===== src/rtl/modulo_mux_scan_param.sv =====
// N:1 bit selector (registered, index i -> A[N_INPUTS-1-i]) with a serial valid/ready scanner over a snapshot of A.
// Latency: direct mode 1 cycle; scan element valid DWELL cycles after it loads, one element per DWELL+1 cycles at full rate.
// Backpressure: out/idx/out_valid held while out_ready is low; no drop, no timeout. Optional parity element via SCAN_MUX_PARITY_EN.
module modulo_mux_scan_param #(
  parameter int N_INPUTS = 36,
  parameter int SEL_W    = 6,
  parameter int DWELL    = 1
) (
  input  logic                clk,
  input  logic                reset,
  input  logic                mode,
  input  logic [N_INPUTS-1:0] A,
  input  logic [SEL_W-1:0]    input_sel,
  input  logic                start,
  output logic                out,
  output logic                out_valid,
  input  logic                out_ready,
  output logic [SEL_W-1:0]    idx,
  output logic                busy,
  output logic                done
);

`ifdef SCAN_MUX_PARITY_EN
  // Extra element after the data bits carries the XOR of the snapshot.
  localparam int LAST = N_INPUTS;
`else
  localparam int LAST = N_INPUTS - 1;
`endif
  // Dwell counter only needs to reach DWELL-1.
  localparam int DW_W = (DWELL > 1) ? $clog2(DWELL) : 1;

  typedef enum logic [1:0] {
    IDLE       = 2'd0,
    DWELL_WAIT = 2'd1,
    PRESENT    = 2'd2,
    DONE       = 2'd3
  } state_t;

  state_t              state;
  logic [N_INPUTS-1:0] shadow;
  logic [DW_W-1:0]     dwell;
  logic                dir_bit;
  logic                nxt_bit;
  logic [SEL_W-1:0]    nxt_idx;

  // Direct-mode mux; out-of-range selects fall through to 0.
  always_comb begin
    dir_bit = 1'b0;
    for (int i = 0; i < N_INPUTS; i++) begin
      if (input_sel == SEL_W'(i)) dir_bit = A[N_INPUTS-1-i];
    end
  end

  // Bit of the snapshot for the element that loads on the next handshake.
  always_comb begin
    nxt_idx = idx + SEL_W'(1);
    nxt_bit = 1'b0;
    for (int i = 0; i < N_INPUTS; i++) begin
      if (nxt_idx == SEL_W'(i)) nxt_bit = shadow[N_INPUTS-1-i];
    end
`ifdef SCAN_MUX_PARITY_EN
    if (nxt_idx == SEL_W'(N_INPUTS)) nxt_bit = ^shadow;
`endif
  end

  // Scanner FSM with all outputs registered.
  always_ff @(posedge clk) begin
    if (reset) begin
      state     <= IDLE;
      out       <= 1'b0;
      out_valid <= 1'b0;
      idx       <= '0;
      busy      <= 1'b0;
      done      <= 1'b0;
      shadow    <= '0;
      dwell     <= '0;
    end else begin
      case (state)
        IDLE: begin
          out_valid <= 1'b0;
          busy      <= 1'b0;
          done      <= 1'b0;
          if (!mode) begin
            idx <= input_sel;
            out <= dir_bit;
          end else if (start) begin
            // Element 0 is taken straight from A since shadow loads on this same edge.
            shadow <= A;
            idx    <= '0;
            out    <= A[N_INPUTS-1];
            busy   <= 1'b1;
            dwell  <= '0;
            state  <= DWELL_WAIT;
          end
        end
        DWELL_WAIT: begin
          if (dwell == DW_W'(DWELL - 1)) begin
            out_valid <= 1'b1;
            state     <= PRESENT;
          end else begin
            dwell <= dwell + DW_W'(1);
          end
        end
        PRESENT: begin
          // out_valid is always high here, so out_ready alone completes the handshake.
          if (out_ready) begin
            out_valid <= 1'b0;
            if (idx == SEL_W'(LAST)) begin
              done  <= 1'b1;
              state <= DONE;
            end else begin
              idx   <= nxt_idx;
              out   <= nxt_bit;
              dwell <= '0;
              state <= DWELL_WAIT;
            end
          end
        end
        DONE: begin
          done  <= 1'b0;
          busy  <= 1'b0;
          state <= IDLE;
        end
        default: state <= IDLE;
      endcase
    end
  end

endmodule


===== config.mk =====
export PLATFORM = ihp-sg13g2
export DESIGN_NAME = modulo_mux_scan_param
export DESIGN_NICKNAME = d
export VERILOG_FILES = /design/src/rtl/modulo_mux_scan_param.sv
export SDC_FILE = /design/constraint.sdc
export NUM_CORES = 1
export LEC_CHECK = 0
export BUFFER_PORTS_ARGS = -buffer_cell sg13g2_buf_2
export CAP_MARGIN = 20
export CORE_MARGIN = 20
export CORE_UTILIZATION = 50
export CTS_BUF_LIST = sg13g2_buf_8
export CTS_CLUSTER_SIZE = 5
export DETAILED_ROUTE_END_ITERATION = 10
export GPL_ROUTABILITY_DRIVEN = 0
export PLACE_DENSITY = 0.84
export REMOVE_ABC_BUFFERS = 1
export SLEW_MARGIN = 20
export SYNTH_ARGS = -nofsm -noshare
export SYNTH_HDL_FRONTEND = slang
export SYNTH_SLANG_ARGS = --single-unit

===== constraint.sdc =====
create_clock -name clk -period 1.1 [get_ports clk]
set_input_delay 0.11 -clock clk [delete_from_list [all_inputs] [get_ports clk]]
set_output_delay 0.11 -clock clk [all_outputs]
set_load 0.005 [all_outputs]

After elaboration in Yosys (flattened, before gate mapping)
Index checks and enable logic that the tools add are counted.
{"block": "word_totals", "ff_bits": 49, "input_bits": 47, "output_inout_bits": 10, "word_cells": 208}
{"block": "classes", "add_sub_neg": 2, "eq_ne": 81, "n_mux": 103, "reduce_logical": 14}
{"cell": "$eq 6x5->1 const B", "count": 32}
{"cell": "$eq 6x4->1 const B", "count": 16}
{"cell": "$mux 1", "count": 87}
{"cell": "$eq 6x6->1 const B", "count": 9}
{"cell": "$eq 6x3->1 const B", "count": 8}
{"cell": "$eq 6x2->1 const B", "count": 4}
{"cell": "$mux 6", "count": 4}
{"cell": "$eq 6x1->1 const B", "count": 2}
{"cell": "$logic_not 6->1", "count": 2}
{"cell": "$ne 2x2->1 const B", "count": 6}
{"cell": "$pmux 6 s2", "count": 1}
{"cell": "$mux 2", "count": 5}
{"cell": "$reduce_and 3->1", "count": 3}
{"cell": "$pmux 2 s4", "count": 1}
{"cell": "$reduce_and 4->1", "count": 2}
{"cell": "$add 6x1->6 const B", "count": 1}
{"cell": "$pmux 1 s2", "count": 3}
{"cell": "$pmux 1 s3", "count": 2}
{"cell": "$reduce_bool 2->1", "count": 3}
{"cell": "$reduce_and 5->1", "count": 1}
{"cell": "$eq 2x2->1 const B", "count": 2}
{"cell": "$ne 3x3->1 const B", "count": 1}
{"cell": "$reduce_bool 3->1", "count": 1}
{"cell": "$eq 2x1->1 const B", "count": 1}
{"cell": "3 further kinds", "count": 3}

Logic depth before layout (Yosys ltp)
Gate-level depths: netlist of the first run.
{"block": "depth", "word_depth": 41, "ltp_mapped": 8, "mapped_depth_nobuf": 6}

Worst setup path after synthesis of the first run
OpenSTA, ideal clock, no wires.
{"block": "synth_path", "kind": "reg2reg", "startpoint": "register idx[3]", "endpoint": "register out", "setup_ps": 138, "arrival_time_ps": 1039, "required_time_ps": 962, "path_slack_ps": -77, "stages_incl_launch_ff": 7, "path_buffers": 1, "synth_period_minus_slack_ps": 1177, "cell_sequence": "dfrbpq_1 > buf_16 > nand4_1 > xnor2_1 > nor2_1 > a221oi_1 > nor4_1"}
{"block": "synth_between", "elab_chain_cells": 41, "word_cells_on_any_way": 79, "classes_between": "1 x add/sub; 37 x eq/ne; 39 x mux; 2 x reduce/logical"}
{"element": "start, declared", "line": "18", "rtl": "output logic [SEL_W-1:0] idx,"}
{"element": "start signal, assigned", "line": "84", "rtl": "idx <= input_sel;"}
{"element": "start signal, assigned", "line": "112", "rtl": "idx <= nxt_idx;"}
{"element": "$add 6x1->6", "line": "56", "rtl": "nxt_idx = idx + SEL_W'(1);"}
{"element": "$logic_not 6->1", "line": "59", "rtl": "if (nxt_idx == SEL_W'(i)) nxt_bit = shadow[N_INPUTS-1-i];"}
{"element": "$mux 1 (36 in series)", "line": "59"}
{"element": "$mux 1", "line": "108", "rtl": "if (idx == SEL_W'(LAST)) begin"}
{"element": "$mux 1", "line": "106", "rtl": "if (out_ready) begin"}
{"element": "$pmux 1 s2", "line": "78", "rtl": "case (state)"}
{"element": "end signal, assigned", "line": "85", "rtl": "out <= dir_bit;"}
{"element": "end signal, assigned", "line": "90", "rtl": "out <= A[N_INPUTS-1];"}
{"element": "end signal, assigned", "line": "113", "rtl": "out <= nxt_bit;"}
{"element": "end, declared", "line": "15", "rtl": "output logic out,"}
Parallel ways exist; a longest one is shown, timed or not. The select of a mux whose other input is x is not followed.
A chain may end at the register's enable or synchronous reset.

Worst setup path after layout of the first run
{"block": "layout_path", "startpoint": "register idx[1]", "endpoint": "register out"}
The elaborated chain is that of the path after synthesis.

==> out/qor.yml, run 1 <==
holdBufCountCts: 0
overflow: 0
wl_metal2_mm: 6.669
vias_per_cell: 6.007
status: "complete, but fails checks"
ys_seq_area_frac: 0.4248
final.period_utilization: 1.066
clk_pin_slew_ps: 30
synth_cell_types: 32
metal4WireLength_mm: 1.080
yosysMostFrequentCell: "nand2_1"
drt-total-wl_mm: 13.62
crit_fanout: 5
min_period_ps: 1173
grtUsageTotal: 0.08798
metal3WireLength_mm: 5.870
taps: 0
endpoint_kind: "flip-flop"
syn_area_sq_um: 5536
area_growth_pct: 30.32
ys_top_cells_by_count: "nand2_1 (88), a21oi_1 (56), dfrbpq_1 (48), mux2_1 (19), nor2_1 (19)"
yosys.area_share.simple: 0.2763
syn_inst: 381
final_util: 0.6755
grt_pass1_wl_mm: 20.87
place_inst: 540
drv_fanout: 0
yosys_warnings: 1
worstRegToRegCells: 6
ys_seq_elements: 48
wl_per_cell_um: 24.72
nNetsFinal: 600
cts_buffer_depth: 2
path_class: "reg -> reg"
worst_slack_ps: -73.03
synth_xor_area_frac: 0.002622
final-setup-viol-count: 7
slew_violations: 0
startpoint: "idx[1]$_SDFFE_PP0P_"
grt_max_degree: 9
total_power_mw: 4.242
ant_nets: 0
worst_pin_slew_ps: 204.9
rr_endpoint: "out$_SDFFE_PP0P_"
fin_cells: 551
tritoncts: "done"
dieArea_sq_um: 21090
powerDensity_nw_per_um2: 588.0
endpoint: "out$_SDFFE_PP0P_"
root_buffer: "buf_8"
syn_avg_cell_area_sq_um: 14.53
critPathRequiredTime_ps: 1130
die_w_um: 145.2
drive_above_1_share: 0.2051
io_buffers: 56
row_count: 27
p_clk_frac: 0.242
synth.area.mux_share: 0.07604
initial_core_util: 0.5183
power_leakage_nw: 260.5
io_pins: 57
cts_num_sinks: 48
antenna_found_initial: 0
maxCapViolations: 0
max-slew-margin-rel: 0.9183
drt-initial-drc-count: 172
clock_skew_ps: 3.029
rsz0062_at_grt: "yes"
diodes: 0
synth-compound-area-share: 0.1524
r2r_setup_slack_ps: -70
cp-start-kind: "flip-flop"
synth_comb_area_leader: "simple AND/OR/NAND/NOR gates"
die_h_um: 145.2
clock.fmax_mhz: 852.5
hold_path_class: "in -> reg"
hold_viol: 0
yosysTopAreaCellShare: 0.4248
synth_area_leader_cell: "dfrbpq_1"
dpl.hpwl_mm: 11.24
violations: "negative setup slack"
p_switching_mw: 0.8287
arrival_ps: 1200
first_global_vias: 3186
drc: 0
clkLatencyLatePin_ps: 180
cts_buffers: 9
firstDrtPassIters: 4
core-area_sq_um: 10680
ir_drop_mv: 8.595
p_seq_frac: 0.595
ys.flop_type: "dfrbpq_1"
vias: 3310
h-tree-depth: 3
p_int_mw: 3.413
synth.area.top_cells: "dfrbpq_1 (42%), nand2_1 (12%), a21oi_1 (9.2%)"
pwr-share-comb: 0.163
fillers: 529
switching_share: 0.1954
r2r_start: "idx[1]$_SDFFE_PP0P_"
## power groups by stage
stage	clock (mW)	sequential [mW]	combinational, mW
2_1_floorplan	0	2.55	0.277
3_3_place_gp	0	2.54	0.613
3_5_place_dp	0	2.54	0.631
4_1_cts	1.05	2.52	0.665
5_1_grt	1.11	2.53	0.745
6_report	1.03	2.52	0.692
## layer usage
metal	part of all wire	up-vias	track usage
Metal3	0.43	171	0.1336
Metal4	0.079	2	0.005684
Metal1	-	1653	-
Metal2	0.49	1484	0.2243
Metal5	0.00015	-	0
## cell usage in the layout, fill, tap and decap left out, types with 5 or more instances in the layout
cell type and n:
a21oi_1 52, a21oi_2 5, a221oi_1 8, a22oi_1 8, and2_1 6, buf_1 58
buf_2 70, buf_8 19, dfrbpq_1 44, inv_1 15, mux2_1 19, nand2_1 88
nand3_1 18, nand4_1 9, nor2_1 19, nor2b_1 11, nor3_1 7, o21ai_1 13
tiehi 48
## worst min path at each step
stage | start | to | slack [ps] | cells after the start
final | A[18] | shadow[18]$_SDFFE_PP0P_ | 110 | 3
after global routing | A[18] | shadow[18]$_SDFFE_PP0P_ | 100 | 3
after detailed placement | shadow[7]$_SDFFE_PP0P_ | shadow[7]$_SDFFE_PP0P_ | 290 | 2
after CTS | A[27] | shadow[27]$_SDFFE_PP0P_ | 100 | 3
after floorplan | reset | idx[0]$_SDFFE_PP0P_ | 160 | 1
after global placement | shadow[16]$_SDFFE_PP0P_ | shadow[16]$_SDFFE_PP0P_ | 280 | 2
## per-stage QoR
stage               setup slack, ps  area (sq um)  setup TNS (ps)  hold slack, ps
finish                       -73.03          7214          -242.0           110.1
floorplan                    -335.8          5590          -12770           162.7
CTS                          -53.45          7172          -99.87           100.4
global placement             -201.3          6851          -485.7           282.2
global route                 -139.2          7214          -645.1           102.3
detailed placement           -166.7          6851          -560.3           288.2
## critical path, stage by stage (launching register included)
cell and delay [ps]:
dfrbpq_2 220, and2_2 140, nand4_1 190, a21oi_2 130, nand3b_1 140, nor4_2 70
nor4_1 140
## repair_timing
action	4_1_cts	5_1_grt
endpoints found under the setup margin	7	13
pin swaps	7	2
endpoints found under the hold margin	0	0
gates cloned	0	0
gates resized for setup	17	8
setup buffers	2	0
## state kept, by name, indices dropped and copies added, names as in the netlist
signal     flops
busy           1
done           1
idx            6
out            1
out_valid      1
shadow        36
state          2
## final cells by class
cell class | count | area (sq um) | share of cell area
clock buffer | 9 | 212.3 | 0.02943
timing repair buffer | 140 | 1321 | 0.1831
sequential | 48 | 2359 | 0.3270
multi-input combinational | 291 | 2892 | 0.4009
tie | 48 | 348.4 | 0.04829
inverter | 15 | 81.65 | 0.01132
## cell families (layout without fill, tap and decap cells)
family | count (synthesis) | in the layout
flops | 48 | 48
xor+xnor | 1 | 1
simple gates | 183 | 183
mux | 21 | 21
other cells | 1 | 48
compound gates | 86 | 86
buf+inv | 41 | 164
No activity file was read; power rests on OpenSTA's default activity.
==> run 2, diff against run 1 <==
--- a/config.mk
+++ b/config.mk
@@ -9,7 +9,6 @@
 export CAP_MARGIN = 20
 export CORE_MARGIN = 20
 export CORE_UTILIZATION = 50
-export CTS_BUF_LIST = sg13g2_buf_8
 export CTS_CLUSTER_SIZE = 5
 export DETAILED_ROUTE_END_ITERATION = 10
 export GPL_ROUTABILITY_DRIVEN = 0
==> run 2 against run 1 <==
  * The run still ends with negative setup slack unresolved
  * Routed wire length grew 0.18%
  * Critical path type unchanged
  * First-iteration DRC count up 27%
  * Worst hold slack worse by 67 ps
  * Clock skew up 2.2 ps
  * Sequential cell count stayed put
  * Final area is 1.0% lower
  * Largest cell class unchanged
==> out/qor.yml, run 2 (same netlist as run 1, synthesis figures left out) <==
status: "complete, but fails checks"
violations: "negative setup slack"
clkLatencyLatePin_ps: 240
die_h_um: 145.2
startpoint: "idx[1]$_SDFFE_PP0P_"
drc: 0
grt_max_degree: 9
cts_num_sinks: 48
hold_viol: 0
vias_per_cell: 5.955
r2r_start: "idx[1]$_SDFFE_PP0P_"
final_common_cell: "nand2_1"
min_period_ps: 1180
tritoncts: "done"
cts_buffer_depth: 2
critPathRequiredTime_ps: 1190
wl_per_cell_um: 24.63
rsz0062_at_grt: "yes"
root_buffer: "buf_4"
antenna_found_initial: 0
fin_cells: 554
overflow: 0
nNetsFinal: 603
io_buffers: 56
largest_reg_flops: 36
drv_fanout: 0
drive_above_1_share: 0.1986
dpl.hpwl_mm: 11.24
preCtsSetupSlack_ps: -166.7
cp-start-kind: "flip-flop"
power_leakage_nw: 260.5
io_pins: 57
worst_slack_ps: -80.32
ir_drop_mv: 8.574
max-slew-margin-rel: 0.9215
hold_path_class: "in -> reg"
hold_ws_ps: 42.84
initial_core_util: 0.5183
ant_nets: 0
drt-total-wl_mm: 13.65
grtUsageTotal: 0.08794
diodes: 0
regMostFlops: "shadow"
firstDrtPassIters: 4
powerDensity_nw_per_um2: 543.8
crit_fanout: 5
clk_pin_slew_ps: 50
mostFrequentLayoutCells: "nand2_1 (88), buf_2 (70), buf_1 (61)"
rr_endpoint: "out$_SDFFE_PP0P_"
slew_violations: 0
core-area_sq_um: 10680
final.period_utilization: 1.073
cts_buffers: 9
worstRegToRegCells: 6
endpoint: "out$_SDFFE_PP0P_"
drt-initial-drc-count: 218
arrival_ps: 1270
grt_pass1_wl_mm: 20.83
endpoint_kind: "flip-flop"
maxCapViolations: 0
clock_skew_ps: 5.265
clock.fmax_mhz: 847.2
h-tree-depth: 3
die_w_um: 145.2
vias: 3299
row_count: 27
dieArea_sq_um: 21090
worst_pin_slew_ps: 196.9
place_inst: 540
top_regs: "shadow x36, idx x6, state x2"
area_growth_pct: 28.97
holdBufCountCts: 0
taps: 0
first_global_vias: 3186
r2r_setup_slack_ps: -80
path_class: "reg -> reg"
final-setup-viol-count: 7
run 2: through the flow:
step	area (sq um)	setup TNS (ps)	power [mW]	utilization
3_5_place_dp	6851	-560.3	3.170	0.6415
5_1_grt	7140	-785.5	4.020	0.6685
3_3_place_gp	6851	-485.7	3.150	0.6415
6_report	7140	-331.2	3.883	0.6685
4_1_cts	7107	-182.9	3.877	0.6655
2_1_floorplan	5590	-12770	2.825	-
run 2: worst min-delay path by stage:
| stage | startpoint | endpoint | cells after the start |
|---|---|---|---|
| 5_1_grt | A[18] | shadow[18]$_SDFFE_PP0P_ | 3 |
| 6_report | A[18] | shadow[18]$_SDFFE_PP0P_ | 3 |
| 3_5_place_dp | shadow[7]$_SDFFE_PP0P_ | shadow[7]$_SDFFE_PP0P_ | 2 |
| 4_1_cts | A[18] | shadow[18]$_SDFFE_PP0P_ | 3 |
| 2_1_floorplan | reset | idx[0]$_SDFFE_PP0P_ | 1 |
| 3_3_place_gp | shadow[16]$_SDFFE_PP0P_ | shadow[16]$_SDFFE_PP0P_ | 2 |
run 2: final cells by class:
cell class	instances	area (sq um)
Fill cell	544	3540
Tie cell	48	348.4
Clock buffer	9	130.6
Multi-Input combinational cell	291	2878
Inverter	15	81.65
Timing Repair Buffer	143	1343
Sequential cell	48	2359
run 2: what timing repair did:
action,CTS,global route
cloned,0,0
setup endpoints to repair,7,16
setup buffers,2,3
resized for setup,19,2
endpoints found under the hold margin,0,0
pin swaps,8,1
run 2: worst max-delay path, cell delays in order, from the launching register on:
cell      delay (ps)
dfrbpq_2         220
and2_1           140
nand4_1          190
a21oi_2          130
nand3b_1         140
nor4_2            80
nor4_1           140
run 2: power by group:
part           total [mW]  switching (mW)  internal [mW]
combinational       0.690           0.357          0.333
sequential           2.51          0.0430           2.47
clock               0.679           0.378          0.301
total                3.88           0.778           3.10
run 2: per-layer routing:
layer | up-vias | wire length (um) | track usage
Metal2 | 1442 | 6469 | 0.2232
Metal1 | 1660 | - | -
Metal3 | 189 | 5831 | 0.1330
Metal5 | - | 84 | 0
Metal4 | 8 | 1261 | 0.007433
==> run 3, diff against run 2 <==
--- a/config.mk
+++ b/config.mk
@@ -5,6 +5,7 @@
 export SDC_FILE = /design/constraint.sdc
 export NUM_CORES = 1
 export LEC_CHECK = 0
+export ABC_AREA = 1
 export BUFFER_PORTS_ARGS = -buffer_cell sg13g2_buf_2
 export CAP_MARGIN = 20
 export CORE_MARGIN = 20
==> run 3 against run 2 <==
  * The run still ends with negative setup slack unresolved
  * Sequential share of layout area about the same
  * Routed wire length up 2.7%
  * Register-to-register slack worse by 97 ps
  * Critical path depth up 6
  * Final area down 0.13%
  * Clock skew about the same
  * Global-route usage up 0.17 points
  * First-iteration DRC count up 17%
  * Sequential power up 4%
  * Die area down 1.7%
  * Synthesized cell count up 7.9%
  * Clock power up 2%
  * Critical endpoint unchanged
  * Largest cell class unchanged
  * Highest routed layer unchanged
==> out/qor.yml, run 3 <==
status: "complete, but fails checks"
violations: "negative setup slack"
area_growth_pct: 31.83
initial_core_util: 0.5308
grt_pass1_wl_mm: 21.12
cp_num_buf_inv: 2
final.period_utilization: 1.161
crit_top_cell: "nand3_1"
drt-total-wl_mm: 14.02
root_buffer: "buf_4"
yosysTopAreaCellShare: 0.4348
clock_skew_ps: 4.832
min_period_ps: 1277
clk_pin_slew_ps: 50
crit_fanout: 4
clock.fmax_mhz: 783.1
nNetsFinal: 644
antenna_found_initial: 0
final_util: 0.6998
place_inst: 577
syn_area_sq_um: 5409
first_global_vias: 3314
syn_avg_cell_area_sq_um: 13.16
io_buffers: 56
critPathRequiredTime_ps: 1220
hold_depth: 3
largest_reg_flops: 36
regArea_sq_um: 2359
wl_metal2_mm: 6.985
hold_viol: 0
crit_path_top_delay_cell: "dfrbpq_2"
max_stage_delay_ps: 210
ys_seq_elements: 48
r2r_start: "idx[1]$_SDFFE_PP0P_"
max-slew-margin-rel: 0.8741
synth_area_leader_cell: "dfrbpq_1"
r2r_setup_slack_ps: -180
die_w_um: 144.0
endpoint_kind: "flip-flop"
syn_inst: 411
yosys_warnings: 1
cts_num_sinks: 48
arrival_ps: 1390
vias: 3415
power_leakage_nw: 232.1
maxCapViolations: 0
drive_above_1_share: 0.1882
grtUsageTotal: 0.08962
hold_path_class: "in -> reg"
row_count: 26
synth_cell_types: 28
multi_input_area_sq_um: 2551
slew_violations: 0
mostFrequentLayoutCells: "buf_2 (68), buf_1 (65), inv_1 (57)"
cts_buffers: 9
metal4WireLength_mm: 1.101
drv_fanout: 0
vias_per_cell: 5.739
h-tree-depth: 3
min_to: "shadow[14]$_SDFFE_PP0P_"
ys_seq_area_frac: 0.4348
crit_family: "simple AND/OR/NAND/NOR gates"
worst_slack_ps: -176.9
dpl.hpwl_mm: 11.12
crit_chain: "buf_8, buf_1, nand4_1, o21ai_1, nor2_1, nand3_1, nor2b_1, nand2_1, nand2_1, nand3_1, nand3_1, a21oi_1"
total_power_mw: 4.172
die_h_um: 144.0
ant_nets: 0
hp-start: "A[14]"
final_common_cell: "buf_2"
worstRegToRegCells: 12
synth.area.top_cells: "dfrbpq_1 (43%), o21ai_1 (8.6%), a21oi_1 (8.4%)"
ys.flop_type: "dfrbpq_1"
dieArea_sq_um: 20740
ir_drop_mv: 7.805
path_class: "reg -> reg"
final-setup-viol-count: 9
worst_pin_slew_ps: 315.7
top_layer_used: "Metal5"
regMostFlops: "shadow"
wl_per_cell_um: 23.56
metal3WireLength_mm: 5.856
overflow: 0
tritoncts: "done"
io_pins: 57
top_regs: "shadow x36, idx x6, state x2"
startpoint: "idx[1]$_SDFFE_PP0P_"
cp-start-kind: "flip-flop"
clkLatencyLatePin_ps: 240
cts_buffer_depth: 2
diodes: 0
fillers: 513
fin_cells: 595
drt-initial-drc-count: 256
rr_endpoint: "out$_SDFFE_PP0P_"
grt_max_degree: 9
core-area_sq_um: 10190
drc: 0
taps: 0
yosysMostFrequentCell: "inv_1"
ys_top_cells_by_count: "inv_1 (58), o21ai_1 (51), a21oi_1 (50), nand2_1 (50), dfrbpq_1 (48)"
rsz0062_at_grt: "yes"
powerDensity_nw_per_um2: 585.0
firstDrtPassIters: 4
## run 3: changes by cell type after synthesis, sizes merged, moves of 13 or more
cell	delta
o21ai	+38
nand3	+27
nor2	+13
inv	+47
nand2	-36
mux2	-19
## run 3: cells by family (layout without fill, tap and decap cells)
kind of cell	Yosys count	count (layout)	synth area share
simple gates	174	174	0.2778
buf+inv	80	217	0.09896
xor+xnor	5	5	0.01342
compound gates	103	103	0.1738
flops	48	48	0.4348
other cells	1	48	0.001342
## run 3: how the worst max path moves through the flow
stage	end	slack (ps)	cells past startpoint
2_1_floorplan	shadow[0]$_SDFFE_PP0P_	-620	4
3_3_place_gp	out$_SDFFE_PP0P_	-140	12
3_5_place_dp	out$_SDFFE_PP0P_	-180	14
4_1_cts	out$_SDFFE_PP0P_	-120	13
5_1_grt	out$_SDFFE_PP0P_	-290	12
6_report	out$_SDFFE_PP0P_	-180	12
## run 3: final cells by class
| type | instances | share of cell area |
|---|---|---|
| clock buffer | 9 | 0.01832 |
| inverter | 62 | 0.04911 |
| multi-input combinational | 282 | 0.3578 |
| sequential | 48 | 0.3308 |
| tie | 48 | 0.04885 |
| timing repair buffer | 146 | 0.1952 |
## run 3: power by group
| group | total, mW | internal, mW | switching, mW |
|---|---|---|---|
| combinational | 0.854 | 0.378 | 0.476 |
| clock | 0.693 | 0.301 | 0.392 |
| sequential | 2.62 | 2.56 | 0.0695 |
## run 3: routing by layer
metal	GRT usage	vias up
Metal3	0.1358	174
Metal2	0.2307	1500
Metal5	0	-
Metal1	-	1736
Metal4	0.004182	5
## run 3: through the flow
stage	TNS [ps]	worst slack, ps	hold WS (ps)	instance area [sq um]
after floorplan	-23320	-618.3	162.7	5559
after global placement	-190.2	-140.2	254.4	6791
after detailed placement	-495.5	-175.0	255.4	6791
after CTS	-224.1	-123.1	74.88	7033
after global routing	-947.3	-292.0	63.25	7131
final	-440.8	-176.9	88.01	7131
## run 3: worst register-to-register path: cells and delay by family (launching register included)
family                 cells  stage delay, ps
AOI/OAI and AO/OA          2             210
DFF                        1             210
buffers and inverters      2             170
and+or+nand+nor            8             560
## run 3: timing repair
item,CTS,global route
setup endpoints to repair,7,8
setup buffers,4,4
pin swaps,9,7
hold buffers,1,0
resized for setup,13,7
endpoints found under the hold margin,2,0
